<file path="src/rtl/get_ctrl_nd_pkg.sv">
// get_pkg: shared defaults, state encoding and slicing helper for the
// N-dimensional get-path address sequencer (get_ctrl_nd / loop_cnt).
package get_pkg;

  localparam int GET_W    = 20;
  localparam int GET_DIMS = 3;

  typedef enum logic [0:0] {
    IDLE = 1'b0,
    RUN  = 1'b1
  } get_state_e;

  // Low bit of dim d in a flat DIMS*W vector (dim d lives at [d*W +: W]).
  function automatic int unsigned slice_lo(input int unsigned d, input int unsigned w);
    return d * w;
  endfunction

endpackage

</file>
<file path="src/rtl/get_ctrl_nd_loop_cnt.sv">
// loop_cnt: one dimension of the nested-loop sequencer.
//   clk, rst   : clock, synchronous active-high reset
//   clr        : force value to 0 (new sweep)
//   inc        : advance by step, wrapping to 0 when already last
//   bound      : inclusive upper bound
//   step       : increment (never 0 when inc is used)
//   value      : current index
//   last       : value + step would exceed bound
module loop_cnt #(
  parameter int W = 20
) (
  input  logic         clk,
  input  logic         rst,
  input  logic         clr,
  input  logic         inc,
  input  logic [W-1:0] bound,
  input  logic [W-1:0] step,
  output logic [W-1:0] value,
  output logic         last
);

  logic [W-1:0] r_value;
  logic [W:0]   w_sum;

  // Extra carry bit so a bound of 2^W-1 never wraps the comparison.
  assign w_sum = {1'b0, r_value} + {1'b0, step};
  assign last  = (w_sum > {1'b0, bound});
  assign value = r_value;

  always_ff @(posedge clk) begin
    if (rst || clr)
      r_value <= '0;
    else if (inc)
      r_value <= last ? '0 : w_sum[W-1:0];
  end

endmodule

</file>
<file path="src/rtl/get_ctrl_nd.sv">
// get_ctrl_nd: DIMS-level nested-loop index sequencer for the get path.
// Emits one index tuple per accepted beat (valid/ready) and a one-cycle
// done pulse after the final tuple is accepted.
//   clk, rst   : clock, synchronous active-high reset
//   start      : begin a sweep (ignored unless idle)
//   fin        : inclusive bound per dim, dim d at [d*W +: W]
//   stride     : per-dim step, 0 treated as 1 (GET_CTRL_ND_STRIDE_EN only)
//   out_ready  : consumer takes current tuple
//   out_valid  : idx/last hold a valid tuple
//   idx, last  : current tuple and per-dim final-value flags
//   busy       : sweep in progress
//   done       : one-cycle pulse after final accept
// Optional feature macro: GET_CTRL_ND_STRIDE_EN (adds the stride input).
module get_ctrl_nd
  import get_pkg::*;
#(
  parameter int W    = GET_W,
  parameter int DIMS = GET_DIMS
) (
  input  logic              clk,
  input  logic              rst,
  input  logic              start,
  input  logic [DIMS*W-1:0] fin,
`ifdef GET_CTRL_ND_STRIDE_EN
  input  logic [DIMS*W-1:0] stride,
`endif
  input  logic              out_ready,
  output logic              out_valid,
  output logic [DIMS*W-1:0] idx,
  output logic [DIMS-1:0]   last,
  output logic              busy,
  output logic              done
);

  localparam logic [0:0] S_IDLE = IDLE;
  localparam logic [0:0] S_RUN  = RUN;

  logic [0:0]        r_state;
  logic [DIMS*W-1:0] r_fin;
  logic              r_done;

  logic [DIMS*W-1:0] w_step;
  logic [DIMS-1:0]   w_last;
  logic [DIMS:0]     w_carry;
  logic              w_start_ok;
  logic              w_accept;
  logic              w_final;

  assign w_start_ok = start && (r_state == S_IDLE);
  assign w_accept   = (r_state == S_RUN) && out_ready;

`ifdef GET_CTRL_ND_STRIDE_EN
  logic [DIMS*W-1:0] r_step;
  logic [DIMS*W-1:0] w_step_in;

  for (genvar d = 0; d < DIMS; d++) begin : g_step
    assign w_step_in[slice_lo(d, W) +: W] =
      (stride[slice_lo(d, W) +: W] == '0) ? W'(1) : stride[slice_lo(d, W) +: W];
  end

  always_ff @(posedge clk) begin
    if (rst)
      r_step <= '0;
    else if (w_start_ok)
      r_step <= w_step_in;
  end

  assign w_step = r_step;
`else
  assign w_step = {DIMS{W'(1)}};
`endif

  // Ripple carry: dim d advances when every lower dim is at its last value.
  assign w_carry[0] = w_accept;
  for (genvar d = 0; d < DIMS; d++) begin : g_dim
    assign w_carry[d+1] = w_carry[d] && w_last[d];

    loop_cnt #(.W(W)) u_cnt (
      .clk   (clk),
      .rst   (rst),
      .clr   (w_start_ok),
      .inc   (w_carry[d]),
      .bound (r_fin[slice_lo(d, W) +: W]),
      .step  (w_step[slice_lo(d, W) +: W]),
      .value (idx[slice_lo(d, W) +: W]),
      .last  (w_last[d])
    );
  end

  // Carry out of the top dim means the final tuple was accepted; every
  // counter has wrapped to 0 in the same edge.
  assign w_final = w_carry[DIMS];

  always_ff @(posedge clk) begin
    if (rst) begin
      r_state <= S_IDLE;
      r_fin   <= '0;
      r_done  <= 1'b0;
    end else begin
      r_done <= 1'b0;
      case (r_state)
        S_IDLE: begin
          if (start) begin
            r_fin   <= fin;
            r_state <= S_RUN;
          end
        end
        S_RUN: begin
          if (w_final) begin
            r_state <= S_IDLE;
            r_done  <= 1'b1;
          end
        end
        default: r_state <= S_IDLE;
      endcase
    end
  end

  assign out_valid = (r_state == S_RUN);
  assign busy      = (r_state == S_RUN);
  assign done      = r_done;
  // Flags only mean something alongside a valid tuple.
  assign last      = w_last & {DIMS{out_valid}};

endmodule

</file>
<file path="config.mk">
export PLATFORM = ihp-sg13g2
export DESIGN_NAME = get_ctrl_nd
export DESIGN_NICKNAME = d
export VERILOG_FILES = /design/src/rtl/get_ctrl_nd_pkg.sv /design/src/rtl/get_ctrl_nd_loop_cnt.sv /design/src/rtl/get_ctrl_nd.sv
export SDC_FILE = /design/constraint.sdc
export NUM_CORES = 1
export LEC_CHECK = 0
export ABC_AREA = 1
export BUFFER_PORTS_ARGS = -buffer_cell sg13g2_buf_4
export CORE_MARGIN = 20
export CORE_UTILIZATION = 54
export DETAILED_ROUTE_END_ITERATION = 10
export GPL_TIMING_DRIVEN = 0
export PLACE_DENSITY = 0.79
export SYNTH_ARGS = -nofsm -noshare
export SYNTH_HDL_FRONTEND = slang
export SYNTH_HIERARCHICAL = 1
export SYNTH_SLANG_ARGS = --single-unit
</file>
<file path="constraint.sdc">
create_clock -name clk -period 2.76 [get_ports clk]
set_input_delay 0.552 -clock clk [delete_from_list [all_inputs] [get_ports clk]]
set_output_delay 0.552 -clock clk [all_outputs]
set_load 0.1 [all_outputs]
</file>
Word level (Yosys, flattened, before mapping)
Cells that the tools add are included.
{"block": "op_classes", "n_eq_ne": 0, "mul": 0, "mux": 7, "div_mod_pow": 0, "addsub": 3, "n_bitwise": 2, "n_lt_le_gt_ge": 3, "n_reduce_logical": 8, "n_shift": 0}
{"cell": "20-bit by 1-bit adder with 21-bit output (second input constant)", "count": 3}
{"cell": "21-bit by 20-bit greater-than comparator with 1-bit output", "count": 3}
{"cell": "20-bit two-way mux", "count": 3}
{"cell": "1-bit logical AND", "count": 5}
{"cell": "3-bit bitwise AND", "count": 1}
{"cell": "1-bit two-way mux", "count": 3}
{"cell": "1-bit one-hot mux with 2 select lines", "count": 1}
{"cell": "2-bit AND reduction", "count": 1}
{"cell": "2-bit OR reduction", "count": 1}
{"cell": "1-bit logical OR", "count": 1}
{"cell": "1-bit inverter", "count": 1}
{"block": "totals", "mem_bits_rw": 0, "rom_bits": 0, "n_memories": 0, "output_inout_bits": 66, "word_cells": 29, "latchBits": 0, "reg_bits": 122, "input_bits": 64}

Longest topological paths before layout
Gate-level depths: netlist of run 1.
{"block": "depth", "depth_word": 7, "ltp_mapped": 38, "mapped_depth_nobuf": 36}

Hierarchy
The synthesis of run 1 kept the hierarchy.
{"mod": "loop_cnt", "cells_each": 395, "n_inst": 3, "area_per_inst_um2": 4078.7}
{"mod": "get_ctrl_nd", "cells_each": 283, "n_inst": 1, "area_per_inst_um2": 5004.1}

Worst setup path before layout of run 1
Ideal clock, no wire load.
{"block": "synth_path", "kind": "register to register", "startpoint": "reg g_dim[0].u_cnt.r_value[0]", "endpoint": "reg g_dim[2].u_cnt.r_value[11]", "required_time_ns": 2.634, "stages_incl_launch_ff": 34, "setup_ns": 0.126, "path_slack_ns": -0.542, "period_less_slack_ns": 3.302, "arrival_time_ns": 3.176, "cell_sequence": "dfrbpq_1 -> nand2_2 -> o21ai_1 -> nand2_1 -> nand2_2 -> nand2_2 -> nand2_2 -> nand2_2 -> nand2_2 -> nand2_2 -> nand2_2 -> nand3_1 -> nand2_1 -> nand3_1 -> nand2_2 -> nand3_1 -> nand2_2 -> nand3_1 -> o21ai_1 -> nand3_1 -> nand2_1 -> xnor2_1 -> a21oi_1 -> nand2_2 -> buf_8 -> nand2_1 -> nand2_1 -> nor2b_1 -> and2_1 -> inv_1 -> buf_1 -> nor2_1 -> nand3_1 -> a21oi_1"}
{"block": "synth_between", "elab_chain_len": 4}
{"element": "start, declared", "line": "get_ctrl_nd_loop_cnt.sv:22", "source": "logic [W-1:0] r_value;"}
{"element": "start signal, assigned", "line": "get_ctrl_nd_loop_cnt.sv:34", "source": "r_value <= last ? '0 : w_sum[W-1:0];"}
{"element": "20-bit by 1-bit adder with 21-bit output", "line": "get_ctrl_nd_loop_cnt.sv:26", "source": "assign w_sum = {1'b0, r_value} + {1'b0, step};"}
{"element": "21-bit by 20-bit greater-than comparator with 1-bit output", "line": "get_ctrl_nd_loop_cnt.sv:27", "source": "assign last = (w_sum > {1'b0, bound});"}
{"element": "net w_last[0]", "line": "get_ctrl_nd.sv:43", "source": "logic [DIMS-1:0] w_last;"}
{"element": "1-bit logical AND", "line": "get_ctrl_nd.sv:76", "source": "assign w_carry[d+1] = w_carry[d] && w_last[d];"}
{"element": "net w_carry[1]", "line": "get_ctrl_nd.sv:44", "source": "logic [DIMS:0] w_carry;"}
{"element": "1-bit logical AND", "line": "get_ctrl_nd.sv:76"}
{"element": "net w_carry[2]", "line": "get_ctrl_nd.sv:44"}
{"element": "end signal, assigned", "line": "get_ctrl_nd_loop_cnt.sv:34"}
{"element": "end, declared", "line": "get_ctrl_nd_loop_cnt.sv:22"}
The timed path passes the listed nets, and every way through them passes these cells.
A chain may end at the register's enable or synchronous reset.

Worst setup path after layout of run 1
{"block": "layout_path", "startpoint": "reg g_dim[2].u_cnt.r_value[0]", "endpoint": "out last[2]"}
{"block": "layout_between", "elab_chain_len": 3}
{"element": "20-bit by 1-bit adder with 21-bit output", "line": "get_ctrl_nd_loop_cnt.sv:26"}
{"element": "21-bit by 20-bit greater-than comparator with 1-bit output", "line": "get_ctrl_nd_loop_cnt.sv:27"}
{"element": "net w_last[2]", "line": "get_ctrl_nd.sv:43"}
{"element": "3-bit bitwise AND", "line": "get_ctrl_nd.sv:123", "source": "assign last = w_last & {DIMS{out_valid}};"}
{"element": "end, declared", "line": "get_ctrl_nd.sv:30", "source": "output logic [DIMS-1:0] last,"}
The timed path passes the listed nets, and every way through them passes these cells.

==> impl_metrics.toml, run 1 <==
[sta]
period_needed_ns = 3.61
fmax_mhz = 277
rsz0062_at_grt = "yes"
skew_ns = 0.00771
setup_violations = 53
worst_hold_slack_ns = 0.327
slew-limit-headroom = 0.845
drv_fanout = 1
final_max_slew_viol_count = 0
fin_crit_sh = 1.31
finalWorstSetupSlack_ns = -0.849
tightest_slew_ns = 0.388
tns_ns = -30.15
final-hold-violation-count = 0

[synth]
synth_warnings = 6
ys_seq_area_frac = 0.347
synth-seq-cells = 122
avgSynthCellArea_um2 = 11.7
synth.area.top_cells = "dfrbpq_1, nand2_1, a21oi_1"
syn_inst = 1468
synth_top_area_cell = "dfrbpq_1"
synth_top_area_frac = 0.347
syn_area_um2 = 17200
synth_cell_type_count = 26

[finish]
mostFrequentLayoutCell = "nand2_1"
diodes = 0
layout_common_cells = "nand2_1, buf_1, inv_1"
drive_above_1_share = 0.217
nets = 2205
fillers = 1134
area_growth_pct = 53.2

[pwr]
p_leak_uw = 0.535
peakVddDrop_v = 0.00446
total_power_uw = 6220
power.density_nw_per_um2 = 236

[clock_tree]
clk_latency_ns = 0.37
cts_inserted_buffers = 49
cts_tree = "built"
cts_buffer_depth = 3
path_clk_slew_ns = 0.02
htreeDepth = 5
clockRootBuffer = "buf_8"
holdBufCountCts = 0
clkSinkCount = 122

[setup_path]
cp.arrival_ns = 3.06
end_kind = "output pin"
crit_fanout = 3
critPathLaunchType = "register"
critPathMaxStageDelay_ns = 0.19
worstPathRequired_ns = 2.21
r2r_slack_ns = -0.82
cpMostUsedCell = "nand2_2"
crit_start = "g_dim[2].u_cnt/value[0]$_SDFFE_PP0P_"
path_class = "register to output pin"
r2r-start = "g_dim[2].u_cnt/value[0]$_SDFFE_PP0P_"
crit_slowest_cell = "dfrbpq_2"

[global_routing]
grt_pass1_vias = 11200
grt_pass1_wl_mm = 72.6
grt_antenna_before_repair = 0
grt_remaining_overflow = 0
grt_max_degree = 17
track_usage = 0.128

[hold_path]
hp-start = "g_dim[1].u_cnt/value[12]$_SDFFE_PP0P_"
hp-class = "register to register"

[route]
vias_per_cell = 5.52
drc_errors = 0
wl_mm = 48.3
drt-wirelength-per-cell_um = 22.5
wl_metal2_mm = 25.8
wl_metal3_mm = 17.7
dr.pass1.iters = 5
ant_nets = 0
top_layer_used = "Metal4"
metal4_length_mm = 4.76
vias = 11800
drtIter0Drc = 831

[outcome]
violations = "fanout limit, setup timing"
status = "complete, but fails checks"

[floorplan]
die_w_um = 219
placement_rows = 46
core-area_um2 = 31000
die_y_um = 219
io_pins = 130
die_area_um2 = 47800
initial_core_util = 0.557
taps = 0

[place]
io_buffers = 129
hpwl_mm = 31.3
globalplace.congestion = 0.538

[job]
drv_cap = 0
[metrics by stage]
| stage | setup slack (ns) | utilization | instance area, µm² | instances |
|---|---|---|---|---|
| after floorplan | -0.205 | - | 19100 | 1705 |
| after global placement | -0.707 | 0.678 | 21000 | 1834 |
| after detailed placement | -1.28 | 0.689 | 21300 | 1884 |
| after CTS | -0.688 | 0.829 | 25700 | 2138 |
| after global routing | -1.11 | 0.853 | 26400 | 2147 |
| final | -0.849 | 0.853 | 26400 | 2147 |
[cell families after synthesis]
family                    after synthesis  synth area share
other                                   5           0.00210
buffers and inverters                 236             0.105
xor gates and xnor gates               48            0.0404
AOI/OAI and AO/OA                     255             0.135
and+or+nand+nor                       802             0.370
DFF                                   122             0.347
[Yosys cell counts]
cell,instances
buf_16,3
nand2_1,358
tiehi,4
nor2b_1,18
nand4_1,3
nor2b_2,1
nand2_2,36
buf_8,18
or2_1,27
tielo,1
xnor2_1,30
inv_1,188
o21ai_1,78
xor2_1,18
nor3_1,6
nand3_1,133
nor4_1,3
nor2_1,180
buf_1,22
buf_4,5
nor2_2,3
a22oi_1,9
nand2b_1,24
and2_1,10
dfrbpq_1,122
a21oi_1,168
[area by class of cell]
class | count | area [µm²] | area share
inverter | 188 | 1060 | 0.0402
multi-input combinational | 1105 | 10000 | 0.379
sequential | 122 | 6000 | 0.227
buffer | 45 | 885 | 0.0335
clock buffer | 51 | 1520 | 0.0575
timing repair buffer | 388 | 5140 | 0.195
tie | 242 | 1760 | 0.0665
clock inverter | 6 | 32.7 | 0.00124
[where the power goes]
part           switching [µW]  internal [µW]  total (µW)
Clock                     736           1730        2470
Combinational             621            570        1190
Sequential               52.8           2510        2560
[registers in the layout (all words and copies together) (netlist names)]
| register | flops |
|---|---|
| g_dim.u_cnt/value | 60 |
| r_fin | 60 |
| busy | 1 |
| done | 1 |
[what timing repair did]
action | CTS | global route
pin swaps | 123 | 111
setup endpoints to repair | 60 | 65
resized for setup | 177 | 128
setup buffers | 210 | 48
[worst paths after layout]
check                                     endpoint  cells after the start
max                                        last[2]                     31
min          g_dim[1].u_cnt/value[12]$_SDFFE_PP0P_                      2
max reg2reg   g_dim[2].u_cnt/value[6]$_SDFFE_PP0P_                     42
min reg2reg  g_dim[1].u_cnt/value[12]$_SDFFE_PP0P_                      2
[critical path, delay by kind of cell (launching register included)]
family | cells | cell delay [ns]
and+or+nand+nor | 21 | 1.40
buffers and inverters | 6 | 0.51
AOI/OAI and AO/OA | 3 | 0.46
DFF | 1 | 0.19
xor gates and xnor gates | 1 | 0.11
[layer usage]
layer	up-vias	global-route usage
Metal4	0	0.0125
Metal1	5856	-
Metal3	672	0.168
Metal2	5321	0.356
Metal5	-	0
No activity file was read; power rests on OpenSTA's default activity.
==> inputs of run 2 (changes only) <==
Settings changed: CORE_ASPECT_RATIO from default to 0.7, SKIP_LAST_GASP from default to 1.
==> run 2 against run 1 <==
Compared with the run above:
- the flow still finishes with violations (fanout limit, setup timing)
- design area is 3.0% higher
- first-iteration DRC count increased by 88%
- register-to-register slack got worse by 0.27 ns
- non-clock buffer count is 120 higher
- hold slack worse by 0.0091 ns
- sequential cell count stayed put
- highest routed layer is now Metal5
==> impl_metrics.toml, run 2 (synthesized netlist as in run 1, its figures left out) <==
[floorplan]
initial_core_util = 0.563
io_pins = 130
die_y_um = 189
die_area_um2 = 48000
die_w_um = 254
taps = 0
core-area_um2 = 30600
placement_rows = 38

[route]
wl_metal2_mm = 27.8
wl_mm = 60.7
drc_errors = 0
ant_nets = 0
wl_metal3_mm = 22.9
metal4_length_mm = 9.46
drtIter0Drc = 1565
vias = 13600
vias_per_cell = 6.01
drt-wirelength-per-cell_um = 26.8
dr.pass1.iters = 5

[pwr]
power.density_nw_per_um2 = 233
p_leak_uw = 0.500
peakVddDrop_v = 0.00665
p_switching_uw = 1530
p_clk_frac = 0.395
pwr-share-comb = 0.201
total_power_uw = 6340
p_int_uw = 4820
pwr-share-seq = 0.404
switching_share = 0.241

[sta]
period_needed_ns = 3.85
final-hold-violation-count = 0
slew-limit-headroom = 0.841
rsz0062_at_grt = "yes"
final_max_slew_viol_count = 0
tns_ns = -50.50
fin_crit_sh = 1.40
drv_fanout = 1
fmax_mhz = 260
setup_violations = 65
tightest_slew_ns = 0.398
finalWorstSetupSlack_ns = -1.09
skew_ns = 0.00792

[finish]
layout_common_cells = "buf_1, nand2_1, inv_1"
utilization = 0.889
finish.instance_area_um2 = 27200
fillers = 910
mostFrequentLayoutCell = "buf_1"
area_growth_pct = 57.8
drive_above_1_share = 0.215
nets = 2325
diodes = 0

[outcome]
status = "complete, but fails checks"
violations = "fanout limit, setup timing"

[hold_path]
hp-class = "register to register"
hp-start = "g_dim[1].u_cnt/value[2]$_SDFFE_PP0P_"

[global_routing]
grt_remaining_overflow = 0
grt_pass1_vias = 12200
track_usage = 0.144
grt_antenna_before_repair = 0
grt_max_degree = 17
grt_pass1_wl_mm = 81.9

[setup_path]
cpMostUsedCell = "buf_1"
end_kind = "register"
setup.worst_path.end = "g_dim[2].u_cnt/value[17]$_SDFFE_PP0P_"
ff2ff_path_depth = 45
crit_family = "buffers and inverters"
crit_slowest_cell = "dfrbpq_2"
path_class = "register to register"
crit_fanout = 3
critPathLaunchType = "register"
worstPathRequired_ns = 3.00
cp.depth = 45
r2r_slack_ns = -1.09
critPathMaxStageDelay_ns = 0.18
cp.arrival_ns = 4.09
r2r-start = "g_dim[2].u_cnt/value[0]$_SDFFE_PP0P_"
cp.buffers_inverters = 23
crit_start = "g_dim[2].u_cnt/value[0]$_SDFFE_PP0P_"
r2r-end = "g_dim[2].u_cnt/value[17]$_SDFFE_PP0P_"

[place]
globalplace.congestion = 0.531
place_ws_ns = -1.38
io_buffers = 129
hpwl_mm = 32.3
placed_area_um2 = 21300

[clock_tree]
holdBufCountCts = 0
htreeDepth = 5
cts_tree = "built"
clkSinkCount = 122
cts_buffer_depth = 3
path_clk_slew_ns = 0.03
clockRootBuffer = "buf_8"
cts_inserted_buffers = 49
clk_latency_ns = 0.38

[job]
drv_cap = 0
==> run 2: repair_timing <==
item / in CTS / in global routing
resized for setup: 129 / 172
setup buffers: 349 / 84
pin swaps: 99 / 153
endpoints found under the setup margin: 60 / 65
==> run 2: per-layer routing <==
metal	track usage	part of all wire
Metal3	0.210	0.38
Metal2	0.365	0.46
Metal4	0.0217	0.16
Metal5	0.00128	0.0084
==> run 2: cell type report <==
class | instances | area, µm² | area share
tie | 242 | 1760 | 0.0646
sequential | 122 | 6000 | 0.220
timing repair buffer | 505 | 5800 | 0.213
multi-input combinational | 1105 | 10100 | 0.371
inverter | 188 | 1070 | 0.0393
clock buffer | 49 | 1500 | 0.0553
buffer | 48 | 969 | 0.0356
clock inverter | 6 | 32.7 | 0.00120
==> run 2: how the worst min path moves through the flow <==
stage | cells after the start | end
after floorplan | 2 | r_fin[45]$_SDFFE_PP0P_
after global placement | 2 | g_dim[1].u_cnt/value[3]$_SDFFE_PP0P_
after detailed placement | 2 | g_dim[1].u_cnt/value[1]$_SDFFE_PP0P_
after CTS | 3 | r_fin[44]$_SDFFE_PP0P_
after global routing | 3 | r_fin[2]$_SDFFE_PP0P_
final | 2 | g_dim[1].u_cnt/value[2]$_SDFFE_PP0P_
==> run 2: power by group through the flow <==
stage	logic [µW]	registers, µW	clock network [µW]
after CTS	1040	2560	2450
after global routing	1350	2570	2580
final	1270	2570	2500
after global placement	753	2570	0
after floorplan	543	2590	0
after detailed placement	807	2580	0
==> run 2: worst min-delay path: cells and delay by family, from the launching register on <==
| family | cells | cell delay (ns) |
|---|---|---|
| AO/OA/AOI/OAI | 1 | 0.04 |
| flip-flops | 1 | 0.20 |
| AND/OR/NAND/NOR | 1 | 0.04 |
==> run 2: per-stage QoR <==
stage | instances | hold WS [ns]
6_report | 2265 | 0.318
5_1_grt | 2265 | 0.312
3_5_place_dp | 1884 | 0.323
2_1_floorplan | 1705 | 0.309
4_1_cts | 2258 | 0.324
3_3_place_gp | 1834 | 0.319
